==> src/rtl/cla_adder4_reg.sv <==
// Registered two-level carry-lookahead adder, every internal carry exposed.
// Define CLA_IN_REG_EN to also register A/B/Cin (latency becomes 2 clk).
module cla_group (
  input  logic [3:0] a,
  input  logic [3:0] b,
  input  logic       c0,
  output logic [3:0] s,
  output logic [2:0] co,
  output logic       gp,
  output logic       gg
);
  logic [3:0] p;
  logic [3:0] g;
  logic [3:0] c;

  assign p = a ^ b;
  assign g = a & b;

  // c4 is not produced here; the second level builds it from gg/gp
  always_comb begin
    c[0] = c0;
    c[1] = g[0]
         | (p[0] & c0);
    c[2] = g[1]
         | (p[1] & g[0])
         | (p[1] & p[0] & c0);
    c[3] = g[2]
         | (p[2] & g[1])
         | (p[2] & p[1] & g[0])
         | (p[2] & p[1] & p[0] & c0);
    gp   = &p;
    gg   = g[3]
         | (p[3] & g[2])
         | (p[3] & p[2] & g[1])
         | (p[3] & p[2] & p[1] & g[0]);
  end

  assign s  = p ^ c;
  assign co = c[3:1];
endmodule

module cla_adder4_reg #(
  parameter int WIDTH = 4
) (
  input  logic             clk,
  input  logic             rst,
  input  logic [WIDTH-1:0] A,
  input  logic [WIDTH-1:0] B,
  input  logic             Cin,
  output logic [WIDTH:0]   C,
  output logic [WIDTH-1:0] S,
  output logic             Cout
);
  localparam int NG = WIDTH / 4;

  if ((WIDTH % 4) != 0 || WIDTH < 4) begin : g_bad_width
    $error("cla_adder4_reg: WIDTH must be a positive multiple of 4");
  end

  logic [WIDTH-1:0] a_q;
  logic [WIDTH-1:0] b_q;
  logic             cin_q;

`ifdef CLA_IN_REG_EN
  always_ff @(posedge clk or posedge rst) begin
    if (rst) begin
      a_q   <= '0;
      b_q   <= '0;
      cin_q <= 1'b0;
    end else begin
      a_q   <= A;
      b_q   <= B;
      cin_q <= Cin;
    end
  end
`else
  assign a_q   = A;
  assign b_q   = B;
  assign cin_q = Cin;
`endif

  logic [NG-1:0]    gp;
  logic [NG-1:0]    gg;
  logic [NG:0]      cg;
  logic             pr;
  logic [WIDTH:0]   c_d;
  logic [WIDTH-1:0] s_d;

  // Second level: each group carry is a flat sum of products over (gg,gp)
  always_comb begin
    cg = '0;
    pr = 1'b0;
    for (int k = 0; k <= NG; k++) begin
      pr = cin_q;
      for (int m = 0; m < k; m++)
        pr = pr & gp[m];
      cg[k] = pr;
      for (int j = 0; j < k; j++) begin
        pr = gg[j];
        for (int m = j + 1; m < k; m++)
          pr = pr & gp[m];
        cg[k] = cg[k] | pr;
      end
    end
  end

  for (genvar g = 0; g < NG; g++) begin : g_grp
    logic [2:0] co;
    cla_group u_grp (
      .a  (a_q[4*g +: 4]),
      .b  (b_q[4*g +: 4]),
      .c0 (cg[g]),
      .s  (s_d[4*g +: 4]),
      .co (co),
      .gp (gp[g]),
      .gg (gg[g])
    );
    assign c_d[4*g]       = cg[g];
    assign c_d[4*g+3 -: 3] = co;
  end
  assign c_d[WIDTH] = cg[NG];

  always_ff @(posedge clk or posedge rst) begin
    if (rst) begin
      C <= '0;
      S <= '0;
    end else begin
      C <= c_d;
      S <= s_d;
    end
  end

  assign Cout = C[WIDTH];
endmodule

==> config.mk <==
export PLATFORM = ihp-sg13g2
export DESIGN_NAME = cla_adder4_reg
export DESIGN_NICKNAME = d
export VERILOG_FILES = /design/src/rtl/cla_adder4_reg.sv
export SDC_FILE = /design/constraint.sdc
export NUM_CORES = 1
export LEC_CHECK = 0
export BUFFER_PORTS_ARGS = -buffer_cell sg13g2_buf_1
export CORE_AREA = 17 17 80 83
export CTS_CLUSTER_SIZE = 5
export DETAILED_ROUTE_END_ITERATION = 12
export DIE_AREA = 0 0 97 100
export SLEW_MARGIN = 20
export SYNTH_ARGS = -nofsm -noshare
export SYNTH_HDL_FRONTEND = slang
export SYNTH_SLANG_ARGS = --single-unit
==> constraint.sdc <==
create_clock -name clk -period 0.9 [get_ports clk]
set_input_delay 0 -clock clk [delete_from_list [all_inputs] [get_ports clk]]
set_output_delay 0 -clock clk [all_outputs]
set_load 0.01 [all_outputs]
==> results of run 1 <==
[Yosys cell counts]
cell type and number:
xnor2_1 7, and2_1 1, nand2_1 3, or2_1 2, a21o_2 1, or2_2 1
a221oi_1 1, a21o_1 1, a21oi_1 3, nand3_1 1, inv_1 2, buf_1 1
dfrbpq_1 9, xor2_1 1
[metal layers]
metal   up-vias  part of all wire, %  wire length (um)  global-route usage (%)
Metal5        -                    0                 0                       0
Metal4        0                    0                 0                       0
Metal3        0                   40               507                   2.621
Metal2      118                   60               759                   6.553
Metal1      174                    -                 -                       -
[power by group]
| part | internal [mW] | total (mW) | switching (mW) |
|---|---|---|---|
| Clock | 0.0693 | 0.146 | 0.0767 |
| Sequential | 0.592 | 0.599 | 0.00638 |
| Combinational | 0.0558 | 0.118 | 0.0623 |
[how the worst max path moves through the flow]
stage / slack [ns] / startpoint / cells past startpoint / end
finish: 0.22 / Cin / 5 / C[4]$_DFF_PP0_
global route: 0.18 / Cin / 5 / C[4]$_DFF_PP0_
CTS: 0.22 / Cin / 5 / C[4]$_DFF_PP0_
detailed placement: 0.06 / Cin / 5 / C[4]$_DFF_PP0_
global placement: 0.1 / Cin / 5 / C[4]$_DFF_PP0_
floorplan: 0.25 / Cin / 4 / C[4]$_DFF_PP0_
[critical path, cell delays in order]
cell and delay (ns):
buf_1 0.08, a21o_2 0.12, nand3_1 0.09, a221oi_1 0.25
a21o_1 0.17
[kinds of logic (layout without fill, tap and decap cells)]
kind of cell | after synthesis | in the layout
xor+xnor | 8 | 8
simple gates | 8 | 8
flops | 9 | 9
buf+inv | 3 | 31
compound gates | 6 | 6
[cell type report]
| class | instances | area, um2 |
|---|---|---|
| multi-input cells | 22 | 254.0 |
| repair buffers | 25 | 190.5 |
| clock inverters | 1 | 5.443 |
| flip-flops and latches | 9 | 440.9 |
| clock buffers | 3 | 27.22 |
| inverters | 2 | 10.89 |
| fillers | 270 | 2845 |
[per-stage QoR]
step                      instances  worst slack [ns]  hold slack, ns  instance area (um2)
after floorplan                  34            0.2507         0.03223                713.1
after global placement           57           0.09866          0.1223                880.0
after detailed placement         57           0.06012          0.1265                880.0
after CTS                        62            0.2191        0.002783                929.0
after global routing             62            0.1769        0.004204                929.0
final                            62            0.2179        0.009780                929.0
[state kept, by name (all words and copies together) (netlist names)]
signal / flops
C: 5
S: 4
[what timing repair did]
action / CTS / global route
gates resized for setup: 0 / 0
endpoints found under the hold margin: 1 / 0
setup endpoints to repair: 0 / 0
hold buffers: 1 / 0
==> impl_metrics.yaml, run 1 <==
drt:
  vias_per_cell: 4.710
  route.detailed.drc: 0
  wl_per_cell_um: 20.42
  drt_iter0_drc: 14
  antenna_left: 0
  num_vias: 292
  wl_mm: 1.266
  drt_pass1_iterations: 2
final_layout:
  final_core_util_pct: 24.62
  finalNetCount: 74
  layout_commonest_cell: "buf_1"
  syn_to_final_growth_pct: 30.28
  final_layout_size_suffix_gt1_share_pct: 8.065
  final_cell_mix: "buf_1, dfrbpq_1, xnor2_1"
  antennaDiodeCount: 0
logic_synthesis:
  synth-simple-area-share_pct: 9.669
  synth-seq-cells: 9
  synth_xor_xnor_area_share_pct: 16.28
  synth_top_area_share_pct: 61.83
  synth_cell_types: 14
  synthTopCellsByArea: "dfrbpq_1, xnor2_1, a21oi_1"
  syn-num-nets: 45
  synth_compound_gate_area_share_pct: 9.669
  synth_area_per_cell_um2: 20.97
  syn_inst: 34
  synthesis.area_um2: 713.1
  yosys_warnings: 1
  seq_area_frac_synth_pct: 61.83
  muxShareOfSynthArea_pct: 0
  yosysTopAreaCell: "dfrbpq_1"
  synth_comb_area_leader: "XOR/XNOR gates"
placed_design:
  gp_congestion: 0.5096
  portBuffers: 20
sta:
  tns_ns: 0
  period_minus_slack_ns: 0.6821
  slew_violations: 0
  drv_fanout: 0
  rsz0062_at_grt: "no"
  setup_viol: 0
  relSlewSlack_pct: 90.39
  finalCritPeriodShare_pct: 75.79
  max_clock_freq_ghz: 1.466
  worst-slew-pin-transition_ns: 0.2410
  hold_viol: 0
critical_path:
  crit_arrival_ns: 0.72
  cp_max_fo: 4
  end_kind: "flip-flop"
  required_ns: 0.94
  crit_type: "in2reg"
  crit_path_start_kind: "primary input"
power:
  p_total_uw: 862.7
  ir_worst_vdd_uv: 1451
  powerDensity_mw_per_mm2: 928.7
  leakagePower_nw: 179.9
cts:
  cts-root-buf: "buf_2"
  clock_path_buffers: 2
  cts_buffers: 3
  cts_tree: "built"
  clock_sinks: 9
  cts.clk_slew.worst_paths_ns: 0.05
  ctsHtreeMaxLevel: 1
  post_cts.repair.setup_buffers: 0
die:
  nWellTaps: 0
  die-area_mm2: 0.009700
  rows: 16
  initial_core_util_pct: 18.89
  die_x_um: 97
  pin_count: 21
  core_area_mm2: 0.003774
  fp.dieH_um: 100
hold_path:
  hold_depth: 2
  hp-class: "in2reg"
  hold_path.startpoint: "A[0]"
  holdPathEnd: "S[0]$_DFF_PP0_"
global_route:
  grt_usage_pct: 2.140
  grt_pass1_wl_mm: 1.987
  grt_pass1_vias: 307
  antenna_found_initial: 0
  grt_max_degree: 9
  overflow: 0
job:
  maxCapViolations: 0
outcome:
  status: "finished clean"
(Power assumes the default switching activity.)
==> inputs of run 2 (changes only) <==
- clock period: 0.9 -> 0.8 ns (I/O delays scaled with it)
==> run 2 against run 1 <==
Net effect:
- routed wire length decreased by 1.4%
- setup slack worse by 0.066 ns
- die area is the same
- critical path depth stayed put
- highest routed layer unchanged
- largest power group unchanged
==> impl_metrics.yaml, run 2 (synthesis results as in run 1) <==
outcome:
  status: "finished clean"
final_layout:
  layout_commonest_cell: "buf_1"
  final_core_util_pct: 24.57
  finalNetCount: 75
  largest_register_ffs: 5
  largestRegisters: "C: 5 flops, S: 4 flops"
  syn_to_final_growth_pct: 30.03
  antennaDiodeCount: 0
  final_cell_mix: "buf_1, dfrbpq_1, xnor2_1"
  regMostFlops: "C"
  fin_cells: 63
  final_layout_size_suffix_gt1_share_pct: 7.937
critical_path:
  cp_max_fo: 3
  end_kind: "flip-flop"
  max_stage_delay_ns: 0.23
  required_ns: 0.82
  cp_top_family: "compound AO/OA/AOI/OAI gates"
  cp-startpoint: "B[0]"
  crit_type: "in2reg"
  cp_slowest_cell: "a221oi_1"
  crit_path_start_kind: "primary input"
  path_cells: "buf_1, a21o_2, nand3_1, a221oi_1, xnor2_1"
  cp_num_buf_inv: 1
  crit_arrival_ns: 0.67
sta:
  rsz0062_at_grt: "no"
  slew_violations: 0
  finalCritPeriodShare_pct: 80.95
  relSlewSlack_pct: 91.36
  layout_setup_ws_ns: 0.1524
  hold_viol: 0
  max_clock_freq_ghz: 1.544
  worst-slew-pin-transition_ns: 0.2165
  drv_fanout: 0
  period_minus_slack_ns: 0.6476
  tns_ns: 0
  setup_viol: 0
die:
  die-area_mm2: 0.009700
  initial_core_util_pct: 18.89
  fp.dieH_um: 100
  core_area_mm2: 0.003774
  nWellTaps: 0
  pin_count: 21
  die_x_um: 97
  rows: 16
drt:
  wl_per_cell_um: 19.81
  metal4_length_um: 0
  wl_mm: 1.248
  drt_pass1_iterations: 4
  wl_metal2_um: 753
  num_vias: 277
  vias_per_cell: 4.397
  dr_wl_metal3_um: 495
  drt_iter0_drc: 25
  route.detailed.drc: 0
  antenna_left: 0
global_route:
  antenna_found_initial: 0
  grt_pass1_wl_mm: 2.138
  grt_max_degree: 9
  grt_pass1_vias: 340
  grt_usage_pct: 2.229
  overflow: 0
cts:
  holdBufCountCts: 0
  cts.clk_slew.worst_paths_ns: 0.05
  cts-root-buf: "buf_2"
  ctsHtreeMaxLevel: 1
  cts_tree: "built"
  clock_sinks: 9
  post_cts.repair.setup_buffers: 0
  ctsResizeCount: 0
  cts_buffers: 3
  clock_path_buffers: 2
placed_design:
  dpl_worst_slack_ns: -0.01145
  placed_cells: 59
  gp_congestion: 0.5096
  hpwl_mm: 1.137
  portBuffers: 20
power:
  ir_worst_vdd_uv: 1658
  powerDensity_mw_per_mm2: 1043
  p_total_uw: 967.4
  leakagePower_nw: 178.5
job:
  maxCapViolations: 0
hold_path:
  hold_path.startpoint: "A[0]"
  hp-class: "in2reg"
==> run 2: cell types whose count changed in the layout (fill, tap and decap cells not counted) <==
cell,change
buf_1,+2
dlygate4sd3_1,-1
==> run 2: layout make-up <==
type	instances	area [um2]
flip-flops and latches	9	440.9
repair buffers	26	188.7
clock inverters	1	5.443
fillers	275	2847
inverters	2	10.89
clock buffers	3	27.22
multi-input cells	22	254.0
==> run 2: metrics by stage <==
step           instance area, um2  hold slack, ns
2_1_floorplan               713.1         0.03223
3_3_place_gp                894.5          0.1658
3_5_place_dp                894.5          0.1705
4_1_cts                     927.2        0.007026
5_1_grt                     927.2        0.008949
6_report                    927.2        0.008771
==> run 2: per-layer routing <==
layer | share of wire, % | track usage [%] | vias to the layer above
Metal5 | 0 | 0 | -
Metal4 | 0 | 0 | 0
Metal3 | 40 | 2.810 | 0
Metal2 | 60 | 6.713 | 103
Metal1 | - | - | 174
==> run 2: final timing paths <==
path,depth (start not counted),slack [ns],to
setup / recovery,5,0.15,S[3]$_DFF_PP0_
hold / removal,2,0.009,S[0]$_DFF_PP0_
max in group asynchronous,3,0.49,S[0]$_DFF_PP0_
min in group asynchronous,2,0.05,C[4]$_DFF_PP0_
==> run 2: report_power, final <==
part / switching, mW / internal, mW / total [mW]
registers: 0.00718 / 0.666 / 0.674
logic: 0.0710 / 0.0616 / 0.133
clock network: 0.0832 / 0.0778 / 0.161
total: 0.161 / 0.806 / 0.967
==> inputs of run 3 (changes only) <==
- ABC_AREA: default -> 1
==> run 3 against run 2 <==
Net effect:
- combinational power down 5%
- non-clock buffer count shrank 4
- flip-flop and latch count unchanged
- maximum frequency up 14%
- sequential power about the same
- synthesized area decreased by 2.3%
- setup slack gained 0.079 ns
- total power down 0.59%
- via count down 5.1%
- synthesized cell count up 2.9%
- worst hold slack better by 0.022 ns
- first-iteration DRC count down 84%
- largest cell class unchanged
==> impl_metrics.yaml, run 3 <==
logic_synthesis:
  yosys_warnings: 1
  synth_cell_types: 12
  synth_top_area_share_pct: 63.28
  seq_area_frac_synth_pct: 63.28
  synthFlopType: "dfrbpq_1"
  syn-num-nets: 46
  netlist_top_cells_count: "dfrbpq_1, nand2_1, xor2_1"
  synthesis.area_um2: 696.7
  syn_inst: 35
  synthTopCellsByArea: "dfrbpq_1, xor2_1, nand2_1"
  synth-seq-cells: 9
  synth_area_per_cell_um2: 19.91
  yosysTopAreaCell: "dfrbpq_1"
  yosysMostFrequentCell: "dfrbpq_1"
drt:
  vias_per_cell: 4.383
  route.detailed.drc: 0
  drt_iter0_drc: 4
  wl_per_cell_um: 19.62
  num_vias: 263
  antenna_left: 0
  drt_pass1_iterations: 2
  wl_mm: 1.177
final_layout:
  largestRegisters: "C: 5 flops, S: 4 flops"
  final_cell_mix: "buf_1, dfrbpq_1, nand2_1"
  final_layout_size_suffix_gt1_share_pct: 15.00
  layout_commonest_cell: "buf_1"
  fillers: 273
  antennaDiodeCount: 0
  syn_to_final_growth_pct: 27.86
  final_cell_area_um2: 890.9
  largest_register_ffs: 5
  regMostFlops: "C"
  finalNetCount: 72
cts:
  ctsResizeCount: 0
  cts-root-buf: "buf_2"
  cts_tree: "built"
  ctsHtreeMaxLevel: 1
  clock_path_buffers: 2
  cts.clk_slew.worst_paths_ns: 0.05
  clock_sinks: 9
  cts_buffers: 3
die:
  rows: 16
  fp.dieH_um: 100
  initial_core_util_pct: 18.46
  nWellTaps: 0
  die-area_mm2: 0.009700
  core_area_mm2: 0.003774
  pin_count: 21
  die_x_um: 97
placed_design:
  placed_area_um2: 841.9
  portBuffers: 20
  gp_congestion: 0.4708
  dpl_worst_slack_ns: 0.06609
  hpwl_mm: 1.068
sta:
  relSlewSlack_pct: 92.49
  tns_ns: 0
  hold_viol: 0
  slew_violations: 0
  drv_fanout: 0
  max_clock_freq_ghz: 1.760
  worst-slew-pin-transition_ns: 0.1883
  layout_setup_ws_ns: 0.2319
  period_minus_slack_ns: 0.5681
  setup_viol: 0
  finalCritPeriodShare_pct: 71.02
  rsz0062_at_grt: "no"
global_route:
  grt_max_degree: 6
  grt_usage_pct: 1.984
  overflow: 0
  antenna_found_initial: 0
  grt_pass1_vias: 299
  grt_pass1_wl_mm: 1.836
critical_path:
  cp_slowest_cell: "o21ai_1"
  cp_common_cell: "nand2_2"
  path_cells: "buf_1, inv_4, o21ai_1, nand2_2, nand2_2, nand2_2, nand2_2, nand2_1, nand2_1"
  end_kind: "flip-flop"
  required_ns: 0.84
  crit_arrival_ns: 0.61
  max_stage_delay_ns: 0.17
  cp_max_fo: 3
  crit_type: "in2reg"
  crit_path_start_kind: "primary input"
outcome:
  status: "finished clean"
hold_path:
  hp-class: "in2reg"
  hold_depth: 3
power:
  ir_worst_vdd_uv: 1146
  leakagePower_nw: 182.3
  powerDensity_mw_per_mm2: 1080
job:
  maxCapViolations: 0
-- run 3: cell count changes after synthesis, sizes merged, moves of 2 or more --
cell,delta
xor2,+4
a21oi,-3
xnor2,-6
a21o,-2
nand2,+9
or2,-3
-- run 3: power by group --
part | switching, mW | internal, mW
clock network | 0.0857 | 0.0779
logic | 0.0714 | 0.0554
registers | 0.00726 | 0.664
total | 0.164 | 0.797
-- run 3: layout make-up --
class,count,area (um2),area share (%)
sequential,9,440.9,49.49
multi-input combinational,22,226.8,25.46
timing repair buffer,22,168.7,18.94
clock buffer,3,27.22,3.055
inverter,3,21.77,2.444
clock inverter,1,5.443,0.6110
-- run 3: per-stage QoR --
stage               hold WS (ns)  power (mW)  cells  util, %
global route             0.04022       1.003     60    23.61
global placement          0.1235      0.8039     55    22.31
finish                   0.03077      0.9617     60    23.61
floorplan                0.03223      0.7492     35        -
detailed placement        0.1260      0.8078     55    22.31
CTS                      0.03019      0.9743     60    23.61
-- run 3: per-layer routing --
metal   wire length, um  track usage (%)
Metal2              604            5.221
Metal3              572            3.038
Metal4                0                0
Metal5                0                0
-- run 3: kinds of logic (layout without fill, tap and decap cells) --
group           Yosys count  in the layout  synth area share [%]
flops                     9              9                 63.28
simple gates             15             15                 18.75
compound gates            1              1                 1.302
buf+inv                   4             29                 4.167
xor+xnor                  6              6                 12.50
-- run 3: critical path: cells and delay by family --
kind,cells,cell delay (ns)
AND/OR/NAND/NOR,6,0.32
AO/OA/AOI/OAI,1,0.17
buffers and inverters,2,0.11
-- run 3: what timing repair did --
| item | CTS | global route |
|---|---|---|
| setup buffers | 0 | 0 |
| hold endpoints to repair | 1 | 0 |
| hold buffers | 1 | 0 |
-- run 3: final timing paths --
path,from,endpoint,slack [ns]
max,Cin,C[4]$_DFF_PP0_,0.23
min,A[3],C[4]$_DFF_PP0_,0.03
max in group asynchronous,rst,C[3]$_DFF_PP0_,0.47
min in group asynchronous,rst,C[1]$_DFF_PP0_,0.13
